===== config.mk =====
export PLATFORM = ihp-sg13g2
export DESIGN_NAME = ahb_lite_interconnect
export DESIGN_NICKNAME = d
export VERILOG_FILES = /design/src/rtl/ahb_lite_interconnect.sv
export SDC_FILE = /design/constraint.sdc
export NUM_CORES = 1
export LEC_CHECK = 0
export BUFFER_PORTS_ARGS = -buffer_cell sg13g2_buf_4
export CAP_MARGIN = 20
export CORE_ASPECT_RATIO = 0.6
export CORE_MARGIN = 20
export CORE_UTILIZATION = 51
export DETAILED_ROUTE_END_ITERATION = 10
export PLACE_DENSITY = 0.95
export SLEW_MARGIN = 30
export SYNTH_ARGS = -nofsm -noshare
export SYNTH_HDL_FRONTEND = slang
export SYNTH_SLANG_ARGS = --single-unit

===== constraint.sdc =====
create_clock -name HCLK -period 5 [get_ports HCLK]
set_input_delay 0.25 -clock HCLK [delete_from_list [all_inputs] [get_ports HCLK]]
set_output_delay 0.25 -clock HCLK [all_outputs]
set_load 0.01 [all_outputs]

===== src/rtl/ahb_lite_interconnect.sv =====
// Single-master, N-slave AHB-Lite interconnect: address decode, data-phase tracking,
// response mux and a default slave that answers unmapped transfers with a two-cycle ERROR.
module ahb_lite_interconnect #(
  parameter int NUM_SLAVES    = 2,
  parameter int ADDR_WIDTH    = 32,
  parameter int DATA_WIDTH    = 32,
  parameter int ERR_CNT_WIDTH = 8
) (
  input  logic                             HCLK,
  input  logic                             HRESETn,
  input  logic [ADDR_WIDTH-1:0]            m_haddr_in,
  input  logic [DATA_WIDTH-1:0]            m_hwdata_in,
  input  logic                             m_hwrite_in,
  input  logic [1:0]                       m_htrans_in,
  input  logic [2:0]                       m_hsize_in,
  input  logic [2:0]                       m_hburst_in,
  input  logic [3:0]                       m_hprot_in,
  input  logic                             m_hmastlock_in,
  output logic [DATA_WIDTH-1:0]            m_hrdata_out,
  output logic                             m_hready_out,
  output logic                             m_hresp_out,
  output logic [NUM_SLAVES-1:0]            s_hsel_out,
  output logic [ADDR_WIDTH-1:0]            s_haddr_out,
  output logic [DATA_WIDTH-1:0]            s_hwdata_out,
  output logic                             s_hwrite_out,
  output logic [1:0]                       s_htrans_out,
  output logic [2:0]                       s_hsize_out,
  output logic [2:0]                       s_hburst_out,
  output logic [3:0]                       s_hprot_out,
  output logic                             s_hmastlock_out,
  output logic                             s_hready_out,
  input  logic [NUM_SLAVES*DATA_WIDTH-1:0] s_hrdata_in,
  input  logic [NUM_SLAVES-1:0]            s_hready_in,
  input  logic [NUM_SLAVES-1:0]            s_hresp_in,
  input  logic [NUM_SLAVES*ADDR_WIDTH-1:0] s_base_addr_in,
  input  logic [NUM_SLAVES*ADDR_WIDTH-1:0] s_last_addr_in,
  output logic [ERR_CNT_WIDTH-1:0]         err_count_out,
  output logic [ADDR_WIDTH-1:0]            err_addr_out
);

  localparam int SW = (NUM_SLAVES > 1) ? $clog2(NUM_SLAVES) : 1;

  typedef enum logic [1:0] {DS_OK, DS_ERR1, DS_ERR2} ds_state_t;

  ds_state_t               ds_state;
  logic                    hit;
  logic [SW-1:0]           hit_idx;
  logic [NUM_SLAVES-1:0]   hsel;
  logic                    dactive;
  logic                    dsel_def;
  logic [SW-1:0]           dsel_idx;
  logic                    sl_ready;
  logic                    sl_resp;
  logic [DATA_WIDTH-1:0]   sl_rdata;
  logic                    ds_hready;
  logic                    ds_hresp;
  logic                    unmapped_xfer;

  // Lowest-index region wins, so hsel can never carry more than one bit.
  always_comb begin
    hit     = 1'b0;
    hit_idx = '0;
    hsel    = '0;
    for (int i = 0; i < NUM_SLAVES; i++) begin
      if (!hit &&
          m_haddr_in >= s_base_addr_in[i*ADDR_WIDTH +: ADDR_WIDTH] &&
          m_haddr_in <= s_last_addr_in[i*ADDR_WIDTH +: ADDR_WIDTH]) begin
        hit     = 1'b1;
        hit_idx = SW'(i);
        hsel[i] = 1'b1;
      end
    end
  end

  assign s_hsel_out      = hsel;
  assign s_haddr_out     = m_haddr_in;
  assign s_hwdata_out    = m_hwdata_in;
  assign s_hwrite_out    = m_hwrite_in;
  assign s_htrans_out    = m_htrans_in;
  assign s_hsize_out     = m_hsize_in;
  assign s_hburst_out    = m_hburst_in;
  assign s_hprot_out     = m_hprot_in;
  assign s_hmastlock_out = m_hmastlock_in;
  assign s_hready_out    = m_hready_out;

  assign unmapped_xfer = m_hready_out && !hit && m_htrans_in[1];

  always_ff @(posedge HCLK) begin
    if (!HRESETn) begin
      dactive  <= 1'b0;
      dsel_def <= 1'b1;
      dsel_idx <= '0;
    end else if (m_hready_out) begin
      dactive  <= m_htrans_in[1];
      dsel_def <= !hit;
      dsel_idx <= hit_idx;
    end
  end

  // Default slave and error log share the acceptance condition of an unmapped transfer.
  always_ff @(posedge HCLK) begin
    if (!HRESETn) begin
      ds_state      <= DS_OK;
      err_count_out <= '0;
      err_addr_out  <= '0;
    end else begin
      case (ds_state)
        DS_OK:   if (unmapped_xfer) ds_state <= DS_ERR1;
        DS_ERR1: ds_state <= DS_ERR2;
        DS_ERR2: ds_state <= unmapped_xfer ? DS_ERR1 : DS_OK;
        default: ds_state <= DS_OK;
      endcase
      if (unmapped_xfer) begin
        err_addr_out <= m_haddr_in;
        if (err_count_out != '1) err_count_out <= err_count_out + 1'b1;
      end
    end
  end

  assign ds_hready = (ds_state != DS_ERR1);
  assign ds_hresp  = (ds_state != DS_OK);

  always_comb begin
    sl_ready = 1'b1;
    sl_resp  = 1'b0;
    sl_rdata = '0;
    for (int i = 0; i < NUM_SLAVES; i++) begin
      if (dsel_idx == SW'(i)) begin
        sl_ready = s_hready_in[i];
        sl_resp  = s_hresp_in[i];
        sl_rdata = s_hrdata_in[i*DATA_WIDTH +: DATA_WIDTH];
      end
    end
  end

  always_comb begin
    m_hready_out = 1'b1;
    m_hresp_out  = 1'b0;
    m_hrdata_out = '0;
    if (dactive) begin
      if (dsel_def) begin
        m_hready_out = ds_hready;
        m_hresp_out  = ds_hresp;
      end else begin
        m_hready_out = sl_ready;
        m_hresp_out  = sl_resp;
        m_hrdata_out = sl_rdata;
      end
    end
  end

endmodule


Word-level counts from Yosys, hierarchy flattened
Cells that the tools add are included.

word-level totals
  flip-flop bits (word level) = 45
  input port bits = 276
  output and inout port bits = 155
  word-level logic and storage cells = 41

operators by class
  $add $sub $neg = 1
  order comparisons = 4
  eq/ne operators = 5
  mux-type cells = 15
  reductions and logical operators = 10

operator list
  kind                 count
  $mux 32              3
  $ge 32x32->1         2
  $le 32x32->1         2
  $mux 1               10
  $add 8x1->8 const B  1
  $ne 8x8->1 const B   1
  $pmux 2 s3           1
  $logic_and 1x1->1    5
  $eq 2x1->1 const B   1
  $eq 2x2->1 const B   1
  $logic_not 1->1      2
  $logic_not 2->1      1
  $mux 2               1
  $ne 2x1->1 const B   1
  $ne 2x2->1 const B   1
  $reduce_and 2->1     1
  $reduce_bool 2->1    1

Depth between registers and ports, before layout
Gate-level depths: netlist (run 1).

  depth in word-level cells = 12
  mapped depth = 14
  mapped depth without buffers = 10

Least setup slack after synthesis (run 1)
Ideal clock, no wire load.

  path kind = input -> register
  start = input port m_haddr_in[21]
  end = register err_addr_out[10]
  data arrival time = 1764 ps
  slack = 3114 ps
  stages = 14
  buffers on the path = 4
  cells stage by stage = buf_8 xor2_1 nor4_2 nand4_1 nor4_2 o21ai_1 a221oi_1 nand2b_1 buf_8 inv_8 nor3_2 buf_8 buf_16 mux2_1

on the way
  word-level cells in the longest chain between the ends = 10

RTL lines
  what                                          RTL line  source
  start: declaration                            11        input logic [ADDR_WIDTH-1:0] m_haddr_in,
  $ge 32x32->1 or $le 32x32->1 (tied branches)  66, 67
  $logic_and 1x1->1 (*)                         66        m_haddr_in >= s_base_addr_in[i*ADDR_WIDTH +: ADDR_WIDTH] &&
  $mux 1 (*)                                    n/a
  named net s_hsel_out[0]                       22        output logic [NUM_SLAVES-1:0] s_hsel_out,
  $logic_not 1->1                               65        if (!hit &&
  $logic_and 1x1->1                             65
  $logic_and 1x1->1                             66
  $mux 1 (*)                                    65
  $logic_not 1->1 (*)                           86        assign unmapped_xfer = m_hready_out && !hit && m_htrans_in[1];
  $logic_and 1x1->1 (*) (2 in a row)            86
  end signal: assignment                        114       err_addr_out <= m_haddr_in;
  end: declaration                              38        output logic [ADDR_WIDTH-1:0] err_addr_out

The timed path passes the listed nets; every way through them passes the cells marked *.
A chain may end at the register's enable or synchronous reset.

Worst setup path after layout (run 1)
  start = input port m_haddr_in[31]
  end = register err_addr_out[16]

on the way
  word-level cells in the longest chain between the ends = 10

RTL lines
  what                                          RTL line
  $ge 32x32->1 or $le 32x32->1 (tied branches)  66, 67
  $logic_and 1x1->1                             66
  $mux 1                                        65
  $logic_not 1->1                               65
  $logic_and 1x1->1                             65
  $logic_and 1x1->1                             66
  $mux 1 (*)                                    65
  $logic_not 1->1 (*)                           86
  $logic_and 1x1->1 (*) (2 in a row)            86

Every way passes the cells marked *; elsewhere a longest branch is shown, timed or not.

==> flow_summary.toml, run 1 <==
[drt]
finalWirelength_microns = 37500
drc = 0
vias_per_cell = 5.77
num_vias = 7363
antenna_left = 0
wl_metal4_microns = 937
drt_pass1_iterations = 5
drtIter0Drc = 406
wl_metal2_microns = 18400
wl_per_cell_microns = 29.3
route.metal3.wl_microns = 18100

[worst_setup_path]
r2r_cells = 10
cp_max_fo = 8
end_kind = "flip-flop"
crit_arrival_ns = 2.69
crit_type = "input port to flip-flop"
start_kind = "input port"
required_ns = 5.06

[clocking]
clock-root-buffer = "buf_8"
cts_tree = "done"
cts_inserted_buffers = 9
clk_path_buf_depth = 2
clock_sinks = 45
clk_latency_ns = 0.18
htree_levels = 3
cts_hold_buf = 0
cts_setup_buffers = 0
cts_resized = 0
clkTransAtPathRegs_ns = 0.03

[worst_hold_path]
min-delay-path-class = "flip-flop to flip-flop"
min_path_cells = 1

[yosys]
synthCells = 965
synth_cell_types = 38
ys.flop_type = "dfrbpq_1"
yosys.area_share.xor_xnor = 0.0753
yosys-top-cells-count = "nand2b_1, buf_1, nor2b_1"
muxShareOfSynthArea = 0.0612
synth-simple-area-share = 0.373
avgSynthCellArea_sq_um = 11.8
synth_compound_area_frac = 0.140
netlist.area_leader.share = 0.194
syn-cell-area_sq_um = 11400
synth-seq-cells = 45
yosys.cell_count.top_type = "nand2b_1"
synth_comb_area_leader = "simple AND/OR/NAND/NOR gates"
synth_area_leaders = "dfrbpq_1, nand2b_1, buf_1, mux2_1, nor2b_1"
ys_warn_count = 1
synth_top_area_cell = "dfrbpq_1"
ys_seq_area_frac = 0.194

[die]
core_area_sq_um = 21100
fp.dieW_microns = 233
die_h_microns = 156
start_util = 0.539
placementRows = 29
well_tap_count = 0
die-area_sq_um = 36300
io_pins = 431

[sta]
drv_fanout = 0
fin_tns_setup_ns = 0
slew_viol_final = 0
fin_skew_ns = 0.00118
hold_viol_final = 0
rsz0062_at_grt = "no"
period_needed_ns = 2.64
setup_viol = 0
fmax_mhz = 379
worst_slew_pin_slew_ns = 0.329
finalCritPeriodShare = 0.528
max_slew_margin = 0.869

[power]
combPwrFrac = 0.369
p_sw_frac = 0.255
p_leak_nw = 464
clkPwrFrac = 0.191
p_seq_frac = 0.440
ir_worst_vdd_v = 0.00323
intPower_w = 0.000902
p_per_area_nw_per_um2 = 76.5
p_switching_w = 0.000310

[grt]
antenna_found_initial = 0
grtUsageTotal = 0.133
grt_overflow = 0
grt_pass1_vias = 7698
grt_pass1_wl_microns = 55100
grt_max_degree = 9

[place]
gp_congestion = 0.624
port_buffers = 340
post_dp_cell_area_sq_um = 15600
dp_hpwl_microns = 33600

[layout]
fin_nets = 1552
design_area_sq_um = 15800
drive_gt1_frac = 0.284
area_growth_pct = 39.3
diodes = 0

[outcome]
status = "finished, final reports clean"

[run]
drv_cap = 0
## stage by stage
step | total power, W | util | hold slack [ns] | setup slack (ns) | std cells
after floorplan | 0.000798 | - | 0.249 | 3.11 | 1009
after global placement | 0.000967 | 0.740 | 0.271 | 2.29 | 1265
after detailed placement | 0.000979 | 0.740 | 0.280 | 2.18 | 1265
after CTS | 0.00121 | 0.751 | 0.295 | 2.36 | 1277
after global routing | 0.00126 | 0.751 | 0.304 | 2.14 | 1277
final | 0.00121 | 0.751 | 0.299 | 2.36 | 1277
## cell type report
type / instances / area (sq um)
Timing Repair Buffer: 395 / 5330
Clock buffer: 9 / 212
Fill cell: 999 / 5250
Inverter: 65 / 367
Clock inverter: 3 / 16.3
Multi-Input combinational cell: 715 / 7380
Sequential cell: 45 / 2200
Tie cell: 45 / 327
## power groups by stage
stage	Clock (W)	Sequential, W	Combinational, W
after floorplan	0	0.000538	0.000260
after global placement	0	0.000537	0.000430
after detailed placement	0	0.000538	0.000441
after CTS	0.000235	0.000533	0.000444
after global routing	0.000247	0.000535	0.000481
final	0.000231	0.000533	0.000448
## final timing paths
| check | to | slack (ns) | start |
|---|---|---|---|
| setup / recovery | err_addr_out[16] | 2.36 | m_haddr_in[31] |
| hold / removal | ds_state[0] | 0.30 | ds_state[0] |
| setup reg to reg | err_addr_out[16] | 3.05 | ds_state[0] |
| hold reg to reg | ds_state[0] | 0.30 | ds_state[0] |
## placed cells by master, fill, tap and decap left out, types with 44 or more instances in the layout
| master | synthesis | final |
|---|---|---|
| nand2b_1 | 123 | 123 |
| o21ai_1 | 46 | 46 |
| nor2b_1 | 67 | 67 |
| buf_4 | 8 | 340 |
| and2_1 | 61 | 61 |
| nor2_1 | 44 | 44 |
| inv_1 | 64 | 67 |
| a21oi_1 | 65 | 65 |
| buf_1 | 106 | 55 |
| tiehi | 1 | 45 |
| dfrbpq_1 | 45 | 45 |
| nand2_1 | 63 | 63 |
## cells by family after synthesis
logic type                Yosys count
other                               1
and+or+nand+nor                   464
AOI/OAI and AO/OA                 154
buffers and inverters             204
DFF                                45
xor gates and xnor gates           59
muxes                              38
## worst max-delay path, stage by stage
cell and delay (ns):
buf_4 0.07, buf_1 0.18, xnor2_1 0.14, nand4_1 0.28, nor4_2 0.32, nand4_1 0.21
a21oi_2 0.17, nor4_2 0.10, nor3_2 0.21, nor3_2 0.13, buf_1 0.22, buf_1 0.23
mux2_1 0.18
## sequential cells by signal, indices dropped and copies added (netlist names)
register,cells
dsel_def,1
dactive,1
err_count_out,8
dsel_idx,1
ds_state,2
err_addr_out,32
## routing by layer
metal	vias to the layer above	share of wire	track usage
Metal4	0	0.025	0.000740
Metal5	-	0	0
Metal2	3392	0.49	0.305
Metal3	211	0.48	0.235
Metal1	3760	-	-
Note: power is estimated with default switching activity, not from simulation.
==> run 2: changes to the inputs <==
- ABC_AREA: default -> 1
- CORE_UTILIZATION: 51 -> 42
- PLACE_DENSITY: 0.95 -> 0.91
- clock period: 5 -> 2.2 ns (I/O delays scaled with it)
==> flow_summary.toml, run 2 <==
[outcome]
status = "finished, final reports clean"

[drt]
wl_metal2_microns = 17700
route.metal3.wl_microns = 17300
wl_metal4_microns = 971
finalWirelength_microns = 36000
vias_per_cell = 5.41
drc = 0
wl_per_cell_microns = 27.3
num_vias = 7127
antenna_left = 0
drt_pass1_iterations = 4
drtIter0Drc = 361

[worst_hold_path]
min-delay-path-class = "input port to flip-flop"

[worst_setup_path]
crit_arrival_ns = 1.97
cp_max_fo = 8
start_kind = "input port"
crit_type = "input port to flip-flop"
end_kind = "flip-flop"
required_ns = 2.25

[layout]
final_common_cell = "buf_4"
stdcell_count = 1317
top_register = "err_addr_out"
drive_gt1_frac = 0.287
design_area_sq_um = 14700
final_cell_mix = "buf_4, nand2_1, inv_1, a21oi_1, nor2_1"
area_growth_pct = 44.1
fin_nets = 1592
largest_reg_flops = 32
diodes = 0
seqCellArea_sq_um = 2200
fillerInstances = 1309
utilization = 0.625
top_regs = "err_addr_out: 32 flops, err_count_out: 8 flops, ds_state: 2 flops"
multi_input_area_sq_um = 5660

[power]
p_leak_nw = 663
p_per_area_nw_per_um2 = 186
ir_worst_vdd_v = 0.00752

[sta]
fin_tns_setup_ns = 0
finalCritPeriodShare = 0.875
period_needed_ns = 1.93
drv_fanout = 0
max_slew_margin = 0.880
slew_viol_final = 0
rsz0062_at_grt = "no"
worst_slew_pin_slew_ns = 0.300
fin_skew_ns = 0.00134
hold_viol_final = 0
fmax_mhz = 519
setup_viol = 0

[yosys]
avgSynthCellArea_sq_um = 10.2
ys_seq_area_frac = 0.216
ys_warn_count = 1
synth_comb_area_leader = "simple AND/OR/NAND/NOR gates"
syn-cell-area_sq_um = 10200
netlist.area_leader.share = 0.216
synth-simple-area-share = 0.344
synth_cell_types = 34
synthCells = 1005
synth_top_area_cell = "dfrbpq_1"
synth_area_leaders = "dfrbpq_1, nand2_1, inv_1, a21oi_1, buf_1"
ys.flop_type = "dfrbpq_1"
synth-seq-cells = 45
synth_compound_area_frac = 0.205
yosys.area_share.xor_xnor = 0.00569
muxShareOfSynthArea = 0
yosys.cell_count.top_type = "nand2_1"
yosys-top-cells-count = "nand2_1, inv_1, buf_1"

[die]
fp.dieW_microns = 241
die-area_sq_um = 38800
well_tap_count = 0
die_h_microns = 161
placementRows = 31
io_pins = 431
core_area_sq_um = 23500
start_util = 0.434

[clocking]
clkTransAtPathRegs_ns = 0.03
cts_resized = 0
clk_latency_ns = 0.18
clock_sinks = 45
cts_inserted_buffers = 9
clk_path_buf_depth = 2
cts_hold_buf = 0
cts_setup_buffers = 0
cts_tree = "done"
htree_levels = 3
clock-root-buffer = "buf_8"

[grt]
grtUsageTotal = 0.118
antenna_found_initial = 0
grt_pass1_vias = 7080
grt_overflow = 0
grt_pass1_wl_microns = 51800
grt_max_degree = 9

[place]
dpl.cell_count = 1305
port_buffers = 340
dp_hpwl_microns = 32200
post_dp_cell_area_sq_um = 14500
gp_congestion = 0.635

[run]
drv_cap = 0
## run 2: cell count changes in the layout (fill, tap and decap cells not counted), sizes merged, moves of 27 or more
cell / before / now
nand2: 63 / 215
inv: 68 / 191
xnor2: 40 / 3
nor2b: 67 / 20
nand2b: 123 / 14
and2: 61 / 4
a21oi: 66 / 93
a22oi: 9 / 36
nor2: 44 / 91
mux2: 38 / 0
o21ai: 46 / 77
## run 2: cell families after synthesis
kind of cell,Yosys count
compound gates,217
xor+xnor,4
other cells,1
simple gates,424
buf+inv,314
flops,45
## run 2: routing by layer
layer   part of all wire  GRT usage  vias to the layer above
Metal5           0.00042          0                        -
Metal2              0.49      0.269                     3214
Metal1                 -          -                     3717
Metal3              0.48      0.210                      190
Metal4             0.027          0                        6
## run 2: area by class of cell
cell class              count  area share
clock inverters             3     0.00111
flip-flops and latches     45       0.150
repair buffers            382       0.356
inverters                 188      0.0712
clock buffers               9      0.0144
tie cells                  45      0.0222
multi-input cells         645       0.385
## run 2: final timing paths
path	from	end	slack (ns)	cells past startpoint
setup / recovery	m_haddr_in[11]	err_count_out[3]	0.27	20
hold / removal	HRESETn	err_addr_out[5]	0.11	3
setup reg to reg	dsel_idx	err_count_out[3]	0.48	12
hold reg to reg	ds_state[1]	ds_state[1]	0.28	1
## run 2: where the power goes
part	internal [W]	switching [W]	total [W]
registers	0.00121	0.0000316	0.00124
clock network	0.000305	0.000238	0.000544
logic	0.000476	0.000475	0.000951
## run 2: through the flow
step                power [W]  setup slack, ns  hold slack, ns
global placement      0.00216            0.220           0.220
floorplan             0.00177            0.691           0.229
global route          0.00287           0.0574           0.104
CTS                   0.00274            0.286          0.0979
finish                0.00274            0.274           0.114
detailed placement    0.00219            0.119           0.220
## run 2: critical path, stage by stage
cell      delay [ns]
buf_4           0.08
inv_1           0.10
nor2_1          0.11
nor2_1          0.06
and3_1          0.09
a221oi_1        0.14
nand2_1         0.15
nand2_1         0.06
nand2_1         0.08
nand2_1         0.05
nand2_1         0.06
nand2_1         0.06
nand2_1         0.08
nand2_2         0.06
nand3_1         0.13
buf_1           0.19
buf_1           0.13
nor3_1          0.12
nor2_1          0.06
nor2_1          0.07
==> run 3: changes to the inputs <==
- CORE_MARGIN: 20 -> 22
==> flow_summary.toml, run 3 (synthesis gave the netlist of run 2 again) <==
[clocking]
clock-root-buffer = "buf_8"
clk_path_buf_depth = 2
cts_inserted_buffers = 9
cts_tree = "done"
clkTransAtPathRegs_ns = 0.03
htree_levels = 3
cts_resized = 0
cts_setup_buffers = 0
clk_latency_ns = 0.18
clock_sinks = 45
cts_hold_buf = 0

[drt]
drtIter0Drc = 394
drt_pass1_iterations = 4
vias_per_cell = 5.43
finalWirelength_microns = 36600
wl_metal4_microns = 1120
num_vias = 7152
antenna_left = 0
route.metal3.wl_microns = 17500
wl_metal2_microns = 17900
drc = 0
wl_per_cell_microns = 27.8

[sta]
rsz0062_at_grt = "no"
setup_viol = 0
period_needed_ns = 1.98
whs_ns = 0.102
slew_viol_final = 0
fin_tns_setup_ns = 0
drv_fanout = 0
fin_skew_ns = 0.00352
fmax_mhz = 505
max_slew_margin = 0.852
worst_slew_pin_slew_ns = 0.372
hold_viol_final = 0
finalCritPeriodShare = 0.900

[grt]
grtUsageTotal = 0.115
antenna_found_initial = 0
grt_pass1_vias = 7268
grt-busiest-layer = "Metal2"
grt.metal2_usage = 0.261
grtUsagemetal3 = 0.206
grt_overflow = 0
grt_util_metal4 = 0.000671
grt_pass1_wl_microns = 52300
grt_max_degree = 9

[power]
p_per_area_nw_per_um2 = 186
ir_worst_vdd_v = 0.00667
p_leak_nw = 664
combPwrFrac = 0.350
p_sw_frac = 0.272
intPower_w = 0.00199
totalPowerFinal_w = 0.00274
p_seq_frac = 0.455
p_switching_w = 0.000746
clkPwrFrac = 0.195

[layout]
final_common_cell = "buf_4"
top_register = "err_addr_out"
top_regs = "err_addr_out: 32 flops, err_count_out: 8 flops, ds_state: 2 flops"
drive_gt1_frac = 0.287
design_area_sq_um = 14700
final_cell_mix = "buf_4, nand2_1, inv_1, a21oi_1, nor2_1"
area_growth_pct = 44.0
largest_reg_flops = 32
fin_nets = 1591
diodes = 0

[die]
core_area_sq_um = 23600
well_tap_count = 0
fp.dieW_microns = 245
start_util = 0.433
io_pins = 431
die-area_sq_um = 40400
die_h_microns = 165
placementRows = 31

[place]
port_buffers = 340
gp_congestion = 0.652
post_dp_cell_area_sq_um = 14500
dp_hpwl_microns = 33100

[worst_setup_path]
start_kind = "input port"
crit_arrival_ns = 2.03
end_kind = "flip-flop"
required_ns = 2.25
crit_type = "input port to flip-flop"
cp_max_fo = 8

[worst_hold_path]
min-delay-path-class = "input port to flip-flop"

[run]
drv_cap = 0

[outcome]
status = "finished, final reports clean"
[run 3: cell types whose count changed in the layout (fill, tap and decap cells not counted)]
cell   previous run  this run
buf_1            42        41
[run 3: final cells by class]
cell class / instances / area [sq um]
fill: 1326 / 8870
sequential: 45 / 2200
inverter: 188 / 1050
timing repair buffer: 381 / 5230
tie: 45 / 327
multi-input combinational: 645 / 5660
clock buffer: 9 / 212
clock inverter: 3 / 16.3
[run 3: power by group through the flow]
stage	Clock, W	Combinational (W)	Sequential, W
after floorplan	0	0.000510	0.00126
after global placement	0	0.000921	0.00125
after detailed placement	0	0.000947	0.00125
after CTS	0.000546	0.000951	0.00124
after global routing	0.000574	0.00104	0.00125
final	0.000534	0.000959	0.00124
[run 3: worst paths after layout]
| path | cells past startpoint | end | slack [ns] | startpoint |
|---|---|---|---|---|
| setup / recovery | 15 | err_addr_out[21] | 0.22 | m_haddr_in[31] |
| hold / removal | 3 | err_addr_out[3] | 0.10 | HRESETn |
| setup reg to reg | 11 | err_addr_out[21] | 0.47 | dsel_idx |
| hold reg to reg | 1 | ds_state[1] | 0.26 | ds_state[1] |
[run 3: stage by stage]
| step | utilization | worst slack, ns | std cells |
|---|---|---|---|
| after global placement | 0.614 | 0.212 | 1304 |
| after CTS | 0.624 | 0.261 | 1316 |
| after floorplan | - | 0.691 | 1049 |
| after detailed placement | 0.614 | 0.0723 | 1304 |
| after global routing | 0.624 | 0.0376 | 1316 |
| final | 0.624 | 0.221 | 1316 |
[run 3: routing by layer]
metal | share of wire | up-vias
Metal5 | 0.0019 | -
Metal4 | 0.031 | 4
Metal3 | 0.48 | 202
Metal2 | 0.49 | 3230
Metal1 | - | 3716
[run 3: critical path, cell delays in order]
cell      delay [ns]
buf_4           0.08
buf_1           0.09
a22oi_1         0.14
nand2_1         0.10
a221oi_1        0.16
nand4_1         0.20
nor4_2          0.18
nand4_1         0.16
nand2_2         0.07
nand2_2         0.08
nand3_1         0.08
buf_1           0.20
buf_1           0.21
o21ai_1         0.10
a21oi_1         0.07
